## config.mk

```make
export PLATFORM = ihp-sg13g2
export DESIGN_NAME = toggle_counter
export DESIGN_NICKNAME = d
export VERILOG_FILES = /design/src/rtl/toggle_counter.sv
export SDC_FILE = /design/constraint.sdc
export NUM_CORES = 1
export LEC_CHECK = 0
export BUFFER_PORTS_ARGS = -buffer_cell sg13g2_buf_2
export CORE_AREA = 30 30 93 96
export CTS_CLUSTER_DIAMETER = 80
export DETAILED_ROUTE_END_ITERATION = 12
export DIE_AREA = 0 0 123 126
export PLACE_DENSITY = 0.51
export SYNTH_ARGS = -nofsm -noshare
export SYNTH_HDL_FRONTEND = slang
export SYNTH_SLANG_ARGS = --single-unit
```

## constraint.sdc

```tcl
create_clock -name Clock -period 1.05 [get_ports Clock]
set_clock_uncertainty 0.1 [all_clocks]
set_input_delay 0.21 -clock Clock [delete_from_list [all_inputs] [get_ports Clock]]
set_output_delay 0.21 -clock Clock [all_outputs]
set_load 0.02 [all_outputs]
```

## src/rtl/toggle_counter.sv

```systemverilog
// Modulo-MODULUS up/down counter built as a bank of T flip-flops (Q <= Q ^ T).
// Optional Gray-code output G is enabled by defining TOGGLE_CNT_GRAY_EN.
module toggle_counter #(
  parameter int WIDTH   = 4,
  parameter int MODULUS = 10
) (
  input  logic             Clock,
  input  logic             Reset,
  input  logic             Enable,
  input  logic             Up,
  input  logic             Load,
  input  logic [WIDTH-1:0] D,
  output logic [WIDTH-1:0] Q,
  output logic [WIDTH-1:0] Qbar,
  output logic             TC
`ifdef TOGGLE_CNT_GRAY_EN
  ,
  output logic [WIDTH-1:0] G
`endif
);

  localparam logic [WIDTH-1:0] MAX_VAL  = WIDTH'(MODULUS - 1);
  localparam logic [WIDTH-1:0] ZERO_VAL = {WIDTH{1'b0}};
  localparam logic [WIDTH-1:0] ONE_VAL  = {{(WIDTH-1){1'b0}}, 1'b1};

  logic [WIDTH-1:0] q_q, q_d;
  logic [WIDTH-1:0] qbar_q, qbar_d;
  logic             tc_q, tc_d;
  logic [WIDTH-1:0] next_s;
  logic [WIDTH-1:0] t_s;
  logic [WIDTH-1:0] load_val_s;
  logic             wrap_s;

  // Clamp the load value into the count range.
  always_comb begin
    if (D > MAX_VAL) begin
      load_val_s = MAX_VAL;
    end else begin
      load_val_s = D;
    end
  end

  // Next count and wrap detection; out-of-range states fall back into range.
  always_comb begin
    next_s = q_q;
    wrap_s = 1'b0;
    if (Load) begin
      next_s = load_val_s;
    end else if (Enable) begin
      if (Up) begin
        if (q_q >= MAX_VAL) begin
          next_s = ZERO_VAL;
          wrap_s = (q_q == MAX_VAL);
        end else begin
          next_s = q_q + ONE_VAL;
        end
      end else begin
        if (q_q == ZERO_VAL) begin
          next_s = MAX_VAL;
          wrap_s = 1'b1;
        end else if (q_q > MAX_VAL) begin
          next_s = MAX_VAL;
        end else begin
          next_s = q_q - ONE_VAL;
        end
      end
    end else begin
      next_s = q_q;
    end
  end

  // Toggle vector form: only bits that differ from the next count flip.
  always_comb begin
    t_s    = q_q ^ next_s;
    q_d    = q_q ^ t_s;
    qbar_d = ~q_d;
    tc_d   = wrap_s;
  end

  // Count, complement and terminal-count registers with synchronous reset.
  always_ff @(posedge Clock) begin
    if (Reset) begin
      q_q    <= ZERO_VAL;
      qbar_q <= {WIDTH{1'b1}};
      tc_q   <= 1'b0;
    end else begin
      q_q    <= q_d;
      qbar_q <= qbar_d;
      tc_q   <= tc_d;
    end
  end

  assign Q    = q_q;
  assign Qbar = qbar_q;
  assign TC   = tc_q;

`ifdef TOGGLE_CNT_GRAY_EN
  logic [WIDTH-1:0] g_q, g_d;

  // Gray code of the next count, registered alongside Q.
  always_comb begin
    g_d = q_d ^ {1'b0, q_d[WIDTH-1:1]};
  end

  // Gray register shares the counter's reset.
  always_ff @(posedge Clock) begin
    if (Reset) begin
      g_q <= ZERO_VAL;
    end else begin
      g_q <= g_d;
    end
  end

  assign G = g_q;
`endif

endmodule

```

==> flow_summary.toml, run 1 <==
[status]
status = "finished, final reports clean"

[sta]
post-route-period-util_pct = 95.2
min_period_ns = 0.999
rsz0062_at_grt = "no"
fmaxAchievable_mhz = 1000
final_count_of_negative_setup_slack_endpoints = 0
worst_pin_slew_ns = 0.189
finalHoldViolCount = 0
max_fanout_violation_count = 0
finalMaxSlewViolations = 0
slew_headroom_pct = 92.5

[floorplanning]
fp.dieArea_sq_mm = 0.0155
i_o_pins = 18
tapcell.inserted = 0
die_x_um = 123
die_h_um = 126
core_sq_mm = 0.00401
rows = 17
starting_utilization_of_the_core_area_pct = 30.0

[yosys]
synth_largest_area_cell = "dfrbpq_1"
syn_area_sq_mm = 0.00120
synth_common_cells = "dfrbpq_1 (9), o21ai_1 (8), a21oi_1 (7), nand2b_1 (6), nor2_1 (6)"
netlist.area_leader.share_pct = 36.7
yosys_register_bits = 9
yosysWarnings = 1
post-synth-top-count-cell = "dfrbpq_1"
post_synth.cell_area_avg_sq_um = 15.4
yosys.cell_types.count = 26
synth_ff_type = "dfrbpq_1"
synth_sequential_area_ratio_pct = 36.7
synthTopCellsByArea = "dfrbpq_1 (37%), buf_16 (7.6%), o21ai_1 (6.0%)"
post_synth_inst_count = 78

[critical_path]
reg2reg_to = "Qbar[1]"
timing.reg2reg.worst_path_depth = 6
critical_path.max_fanout = 6
crit_type = "flop to flop"
critical-path-slowest-cell = "dfrbpq_2"
arrival_time_reported_for_the_critical_path_endpoint_ns = 0.95
worst-endpoint-required_ns = 1.00
setup.worst_path.start_class = "flop"
critical_path_endpoint = "Qbar[1]"
worstSetupEndpointType = "flop"
worstPathCellList = "buf_1 > buf_1 > nand2b_1 > o21ai_1 > o21ai_1 > a21o_1"
regToRegSetupSlack_ns = 0.05
crit_path_max_incr_delay_ns = 0.23
cp-startpoint = "Q[3]"
r2r_path_start = "Q[3]"

[clock_tree]
clkSinkCount = 9
cts_buffers = 3
postCtsHoldBufs = 0
insertion_delay_ns = 0.16
cts_htree_levels = 1
cts-root-buf = "buf_2"
cts.reportedPaths.clkPinSlew_ns = 0.06
clockBufferDepth = 2
cts_tree = "done"

[place]
place.detailed.hpwl_um = 1980
numPlacedInstances = 109
finalWeightedCongestion = 0.509
numPortBuffers = 17

[cells_and_area]
multi_input_area_sq_um = 579
layoutNonFillerInstCount = 116
seqCellArea_sq_um = 446
post_route_cells_drive_above_1_share_pct = 25.0
area_growth_syn_to_layout_pct = 20.1
antenna-diode-count = 0
final_core_util_pct = 36.0
n_fill_cell = 270
final_nets = 126

[power]
seqPwrFrac_pct = 62.4
sw_frac_of_total_pct = 22.2
peakVddDrop_v = 0.00171
p_leak_uw = 0.166
share_clk_of_total_power_pct = 17.4
power_report.internal_total_uw = 617
power-per-cell-area_mw_per_mm2 = 550
power_frac_comb_pct = 20.1
total_switching_power_uw = 176

[global_routing]
number_of_global_route_vias_before_repair = 621
grt_overflow_total = 0
grt_pass1_wl_um = 3880
grt_max_degree = 9
grt_use_total_pct = 2.31
number_of_antenna_violations_at_the_first_check_in_global_routing = 0

[route]
post-route-drc-count = 0
first_pass_iters = 4
routed_wire_length_per_instance_um = 21.2
drt_iter0_markers = 42
total_wirelength_um = 2460
antenna_left = 0
route.detailed.vias_per_inst = 5.22
dr_total_vias = 605

[min_path]
worstHoldPathType = "input port to flop"

[job]
max_cap_violations = 0
## flip-flops by register name (all words and copies together), names as in the netlist
register and count:
TC 1, Q 4, Qbar 4
## worst min-delay path by stage
stage | from | endpoint | slack [ns] | cells after the start
final | Enable | TC | 0.15 | 3
after global routing | Reset | Q[0] | 0.15 | 3
after CTS | Enable | TC | 0.15 | 3
after detailed placement | Q[0] | TC | 0.30 | 2
after global placement | Q[0] | TC | 0.30 | 2
after floorplan | Enable | TC | 0.20 | 2
## metal layers
metal / routed length [um] / vias to the layer above / share of wire (%) / GRT usage [%]
Metal4: 16 / 0 / 0.65 / 0
Metal2: 1230 / 258 / 50 / 5.02
Metal1: - / 343 / - / -
Metal5: 0 / - / 0 / 0
Metal3: 1210 / 4 / 49 / 4.30
## repair_timing
action,4_1_cts,5_1_grt
resized for setup,2,4
setup buffers,0,3
endpoints found under the hold margin,0,0
endpoints found under the setup margin,1,7
## cells by family (layout without fill, tap and decap cells)
| kind of cell | after synthesis | in the layout | share of synthesized area [%] |
|---|---|---|---|
| buffers and inverters | 9 | 39 | 14.5 |
| xor gates and xnor gates | 1 | 1 | 1.21 |
| DFF | 9 | 9 | 36.7 |
| AOI/OAI and AO/OA | 23 | 23 | 19.9 |
| other | 1 | 9 | 0.604 |
| and+or+nand+nor | 35 | 35 | 27.0 |
## cells in the final DEF, fill, tap and decap left out, types with 2 or more instances in the layout
cell / n
nand2_1: 4
nand2b_1: 6
a221oi_1: 2
nand4_1: 2
buf_1: 10
nor2_1: 6
o21ai_1: 8
nand3_1: 3
buf_2: 21
nor3_1: 4
buf_8: 2
dfrbpq_1: 6
or2_1: 2
nand3b_1: 2
a21o_1: 5
dfrbpq_2: 3
tiehi: 9
a21oi_1: 7
inv_1: 5
## worst max-delay path: cells and delay by family, from the launching register on
family                 cells  cell delay (ns)
AOI/OAI and AO/OA          3             0.33
buffers and inverters      2             0.16
DFF                        1             0.23
and+or+nand+nor            1             0.07
## through the flow
step	total power, uW	setup TNS [ns]	area (sq um)	hold WS (ns)	setup WS, ns
final	793	0	1440	0.153	0.0508
after global routing	835	0	1440	0.150	0.00316
after CTS	794	0	1400	0.146	0.00720
after detailed placement	649	-0.00653	1360	0.301	-0.00653
after global placement	650	-0.00272	1360	0.295	-0.00272
after floorplan	615	0	1260	0.195	0.0522
## layout make-up
cell class                      instances  share of cell area [%]
Clock buffer                            3                    1.89
Clock inverter                          1                   0.377
Inverter                                4                    1.51
Multi-Input combinational cell         59                    40.1
Sequential cell                         9                    30.9
Tie cell                                9                    4.53
Timing Repair Buffer                   31                    20.6
## power by group through the flow
stage | combinational (uW) | clock [uW] | sequential, uW
final | 160 | 138 | 495
after global routing | 176 | 163 | 496
after CTS | 151 | 149 | 493
after detailed placement | 149 | 0 | 500
after global placement | 150 | 0 | 500
after floorplan | 108 | 0 | 507
(Power assumes the default switching activity.)
==> run 2: changes to the inputs <==
--- a/config.mk
+++ b/config.mk
@@ -10,7 +10,7 @@
 export CTS_CLUSTER_DIAMETER = 80
 export DETAILED_ROUTE_END_ITERATION = 12
 export DIE_AREA = 0 0 123 126
-export PLACE_DENSITY = 0.51
+export SKIP_CTS_REPAIR_TIMING = 1
 export SYNTH_ARGS = -nofsm -noshare
 export SYNTH_HDL_FRONTEND = slang
 export SYNTH_SLANG_ARGS = --single-unit
==> constraint.sdc (replaced) <==
create_clock -name Clock -period 1.3 [get_ports Clock]
set_clock_uncertainty 0.1 [all_clocks]
set_input_delay 0.26 -clock Clock [delete_from_list [all_inputs] [get_ports Clock]]
set_output_delay 0.26 -clock Clock [all_outputs]
set_load 0.02 [all_outputs]
==> flow_summary.toml, run 2 (synthesized netlist as in run 1, its figures left out) <==
[critical_path]
arrival_time_reported_for_the_critical_path_endpoint_ns = 1.03
r2r_path_start = "Q[0]"
worstSetupEndpointType = "flop"
reg2reg_to = "Qbar[3]"
worstPathCellList = "buf_2 > nor2_2 > o21ai_1 > a221oi_1 > a21o_1"
critical-path-slowest-cell = "dfrbpq_1"
crit_type = "flop to flop"
critical_path.max_fanout = 8
critical_path_buf_inv_count = 1
regToRegSetupSlack_ns = 0.21
crit_family = "compound AO/OA/AOI/OAI gates"
timing.reg2reg.worst_path_depth = 5
worst-endpoint-required_ns = 1.24
setup.worst_path.start_class = "flop"
crit_path_max_incr_delay_ns = 0.24

[route]
total_wirelength_um = 2400
dr_total_vias = 617
routed_wire_length_per_instance_um = 22.2
route.detailed.vias_per_inst = 5.71
antenna_left = 0
drt_iter0_markers = 64
first_pass_iters = 4
post-route-drc-count = 0

[sta]
rsz0062_at_grt = "no"
worst_pin_slew_ns = 0.181
fmaxAchievable_mhz = 920
min_period_ns = 1.09
slew_headroom_pct = 92.8
fin_tns_setup_ns = 0
max_fanout_violation_count = 0
finalHoldViolCount = 0
final_count_of_negative_setup_slack_endpoints = 0
post-route-period-util_pct = 83.6
hold-worst-slack_ns = 0.215
finalMaxSlewViolations = 0

[cells_and_area]
layout.cells.most_common = "buf_2"
antenna-diode-count = 0
final_core_util_pct = 33.4
area_growth_syn_to_layout_pct = 11.6
final_area_sq_mm = 0.00134
post_route_cells_drive_above_1_share_pct = 22.2
mostFrequentLayoutCells = "buf_2 (22), dfrbpq_1 (9), tiehi (9)"
final_nets = 118

[global_routing]
grt_pass1_wl_um = 3610
number_of_global_route_vias_before_repair = 561
grt_overflow_total = 0
number_of_antenna_violations_at_the_first_check_in_global_routing = 0
grt_use_total_pct = 2.16
grt_max_degree = 9

[clock_tree]
cts_tree = "done"
insertion_delay_ns = 0.16
clkSinkCount = 9
cts.reportedPaths.clkPinSlew_ns = 0.06
cts_buffers = 3
cts-root-buf = "buf_2"
clockBufferDepth = 2
cts_htree_levels = 1

[min_path]
timing.hold.worst_endpoint = "Q[0]"
worstHoldPathType = "input port to flop"
startpoint_of_the_tightest_hold_check_path = "Reset"
timing.hold.worst_path_depth = 3

[floorplanning]
core_sq_mm = 0.00401
die_h_um = 126
die_x_um = 123
fp.dieArea_sq_mm = 0.0155
tapcell.inserted = 0
starting_utilization_of_the_core_area_pct = 30.0
rows = 17
i_o_pins = 18

[power]
power-per-cell-area_mw_per_mm2 = 461
p_leak_uw = 0.169
peakVddDrop_v = 0.00332
total_power_uw = 618

[place]
numPortBuffers = 17
place.detailed.hpwl_um = 1970
finalWeightedCongestion = 0.519
placed_cell_area_sq_mm = 0.00131

[status]
status = "finished, final reports clean"

[job]
max_cap_violations = 0
==> run 2: worst max path at each step <==
stage               startpoint  cells past startpoint      end  slack (ns)
floorplan                 Q[0]                      5  Qbar[3]        0.30
detailed placement          Up                      6  Qbar[1]        0.18
global placement            Up                      6  Qbar[1]        0.19
global route              Q[0]                      5  Qbar[3]        0.13
CTS                       Q[3]                      2     Q[3]        0.22
finish                    Q[0]                      5  Qbar[3]        0.21
==> run 2: area by class of cell <==
class	instances	area [sq um]
Fill cell	284	2670
Multi-Input combinational cell	59	579
Sequential cell	9	441
Timing Repair Buffer	23	201
Tie cell	9	65.3
Clock buffer	3	27.2
Inverter	4	21.8
Clock inverter	1	5.44
==> run 2: worst reg2reg max path, stage delays in order, from the launching register on <==
cell,delay (ns)
dfrbpq_1,0.24
buf_2,0.14
nor2_2,0.06
o21ai_1,0.07
a221oi_1,0.21
a21o_1,0.15
==> run 2: power by group <==
| part | internal (uW) | switching (uW) |
|---|---|---|
| clock | 48.2 | 60.9 |
| combinational | 49.4 | 63.5 |
| sequential | 385 | 11.5 |
| total | 482 | 136 |
==> run 2: per-stage QoR <==
step | worst slack [ns] | cells
2_1_floorplan | 0.302 | 86
3_3_place_gp | 0.188 | 104
3_5_place_dp | 0.182 | 104
4_1_cts | 0.218 | 108
5_1_grt | 0.126 | 108
6_report | 0.214 | 108
==> run 2: routing by layer <==
metal | part of all wire [%] | vias to the layer above | GRT usage, % | wire length (um)
Metal5 | 0.25 | - | 0 | 6
Metal4 | 6.0 | 2 | 0 | 143
Metal3 | 49 | 37 | 4.03 | 1180
Metal2 | 44 | 249 | 4.69 | 1070
Metal1 | - | 329 | - | -
==> run 3: changes to the inputs <==
==> constraint.sdc (replaced) <==
create_clock -name Clock -period 1.05 [get_ports Clock]
set_clock_uncertainty 0.1 [all_clocks]
set_input_delay 0.21 -clock Clock [delete_from_list [all_inputs] [get_ports Clock]]
set_output_delay 0.21 -clock Clock [all_outputs]
set_load 0.02 [all_outputs]
==> flow_summary.toml, run 3 (synthesized netlist as in run 1, its figures left out) <==
[power]
peakVddDrop_v = 0.00223
p_leak_uw = 0.167
power-per-cell-area_mw_per_mm2 = 560
total_power_uw = 778

[sta]
final_count_of_negative_setup_slack_endpoints = 0
post-route-period-util_pct = 93.4
fin_tns_setup_ns = 0
worst_pin_slew_ns = 0.168
rsz0062_at_grt = "no"
hold-worst-slack_ns = 0.155
max_fanout_violation_count = 0
min_period_ns = 0.981
slew_headroom_pct = 93.3
finalHoldViolCount = 0
fmaxAchievable_mhz = 1020
finalMaxSlewViolations = 0

[cells_and_area]
n_fill_cell = 280
layout.cells.most_common = "buf_2"
mostFrequentLayoutCells = "buf_2 (21), tiehi (9), o21ai_1 (8), buf_1 (8), a21oi_1 (7)"
final_core_util_pct = 34.7
area_growth_syn_to_layout_pct = 15.7
post_route_cells_drive_above_1_share_pct = 24.1
final_nets = 122
antenna-diode-count = 0

[clock_tree]
cts_htree_levels = 1
clockBufferDepth = 2
cts-root-buf = "buf_2"
insertion_delay_ns = 0.16
cts_buffers = 3
cts.reportedPaths.clkPinSlew_ns = 0.06
clkSinkCount = 9
cts_tree = "done"

[critical_path]
critical_path.max_fanout = 7
cp-startpoint = "Q[1]"
setup.worst_path.start_class = "flop"
worstPathCellList = "buf_1 > nor3_1 > a221oi_1 > a21o_1"
critical-path-slowest-cell = "dfrbpq_1"
arrival_time_reported_for_the_critical_path_endpoint_ns = 0.92
worstSetupEndpointType = "flop"
r2r_path_start = "Q[1]"
crit_family = "compound AO/OA/AOI/OAI gates"
crit_path_max_incr_delay_ns = 0.25
crit_type = "flop to flop"
worst-endpoint-required_ns = 0.99
critical_path_buf_inv_count = 1

[floorplanning]
fp.dieArea_sq_mm = 0.0155
core_sq_mm = 0.00401
tapcell.inserted = 0
die_h_um = 126
rows = 17
starting_utilization_of_the_core_area_pct = 30.0
die_x_um = 123
i_o_pins = 18

[route]
first_pass_iters = 4
total_wirelength_um = 2350
antenna_left = 0
route.detailed.vias_per_inst = 5.30
post-route-drc-count = 0
drt_iter0_markers = 49
routed_wire_length_per_instance_um = 21.0
dr_total_vias = 594

[global_routing]
grt_overflow_total = 0
number_of_global_route_vias_before_repair = 600
grt_max_degree = 9
grt_pass1_wl_um = 3670
number_of_antenna_violations_at_the_first_check_in_global_routing = 0
grt_use_total_pct = 2.18

[place]
finalWeightedCongestion = 0.519
numPortBuffers = 17
place.detailed.hpwl_um = 1940

[min_path]
startpoint_of_the_tightest_hold_check_path = "Enable"
worstHoldPathType = "input port to flop"

[status]
status = "finished, final reports clean"

[job]
max_cap_violations = 0
-- run 3: area by class of cell --
type	count	area, sq um	share of cell area (%)
Clock buffer	3	27.2	1.96
Clock inverter	1	5.44	0.392
Inverter	4	21.8	1.57
Multi-Input combinational cell	59	579	41.6
Sequential cell	9	446	32.1
Tie cell	9	65.3	4.70
Timing Repair Buffer	27	245	17.6
-- run 3: worst paths after layout --
check             to  slack, ns  cells after the start
max          Qbar[3]       0.07                      4
min               TC       0.16                      3
max reg2reg  Qbar[3]       0.07                      4
min reg2reg       TC       0.33                      3
-- run 3: per-stage QoR --
| stage | cells | setup slack (ns) | instance area [sq um] |
|---|---|---|---|
| final | 112 | 0.0691 | 1390 |
| after global routing | 112 | 0.00810 | 1390 |
| after CTS | 112 | 0.0335 | 1380 |
| after detailed placement | 108 | -0.00230 | 1350 |
| after global placement | 108 | 0.0235 | 1350 |
| after floorplan | 86 | 0.0522 | 1260 |
-- run 3: power breakdown --
group | internal [uW] | switching (uW) | total, uW
clock network | 59.7 | 76.0 | 136
registers | 479 | 13.8 | 493
logic | 68.7 | 80.4 | 149
total | 607 | 170 | 778
-- run 3: layer usage --
layer / track usage (%) / routed length [um] / up-vias
Metal1: - / - / 337
Metal5: 0 / 0 / -
Metal3: 4.16 / 1210 / 4
Metal4: 0 / 13 / 0
Metal2: 4.60 / 1130 / 253
-- run 3: worst reg2reg max path, stage delays in order, from the launching register on --
cell and delay, ns:
dfrbpq_1 0.25, buf_1 0.14, nor3_1 0.06, a221oi_1 0.17
a21o_1 0.14
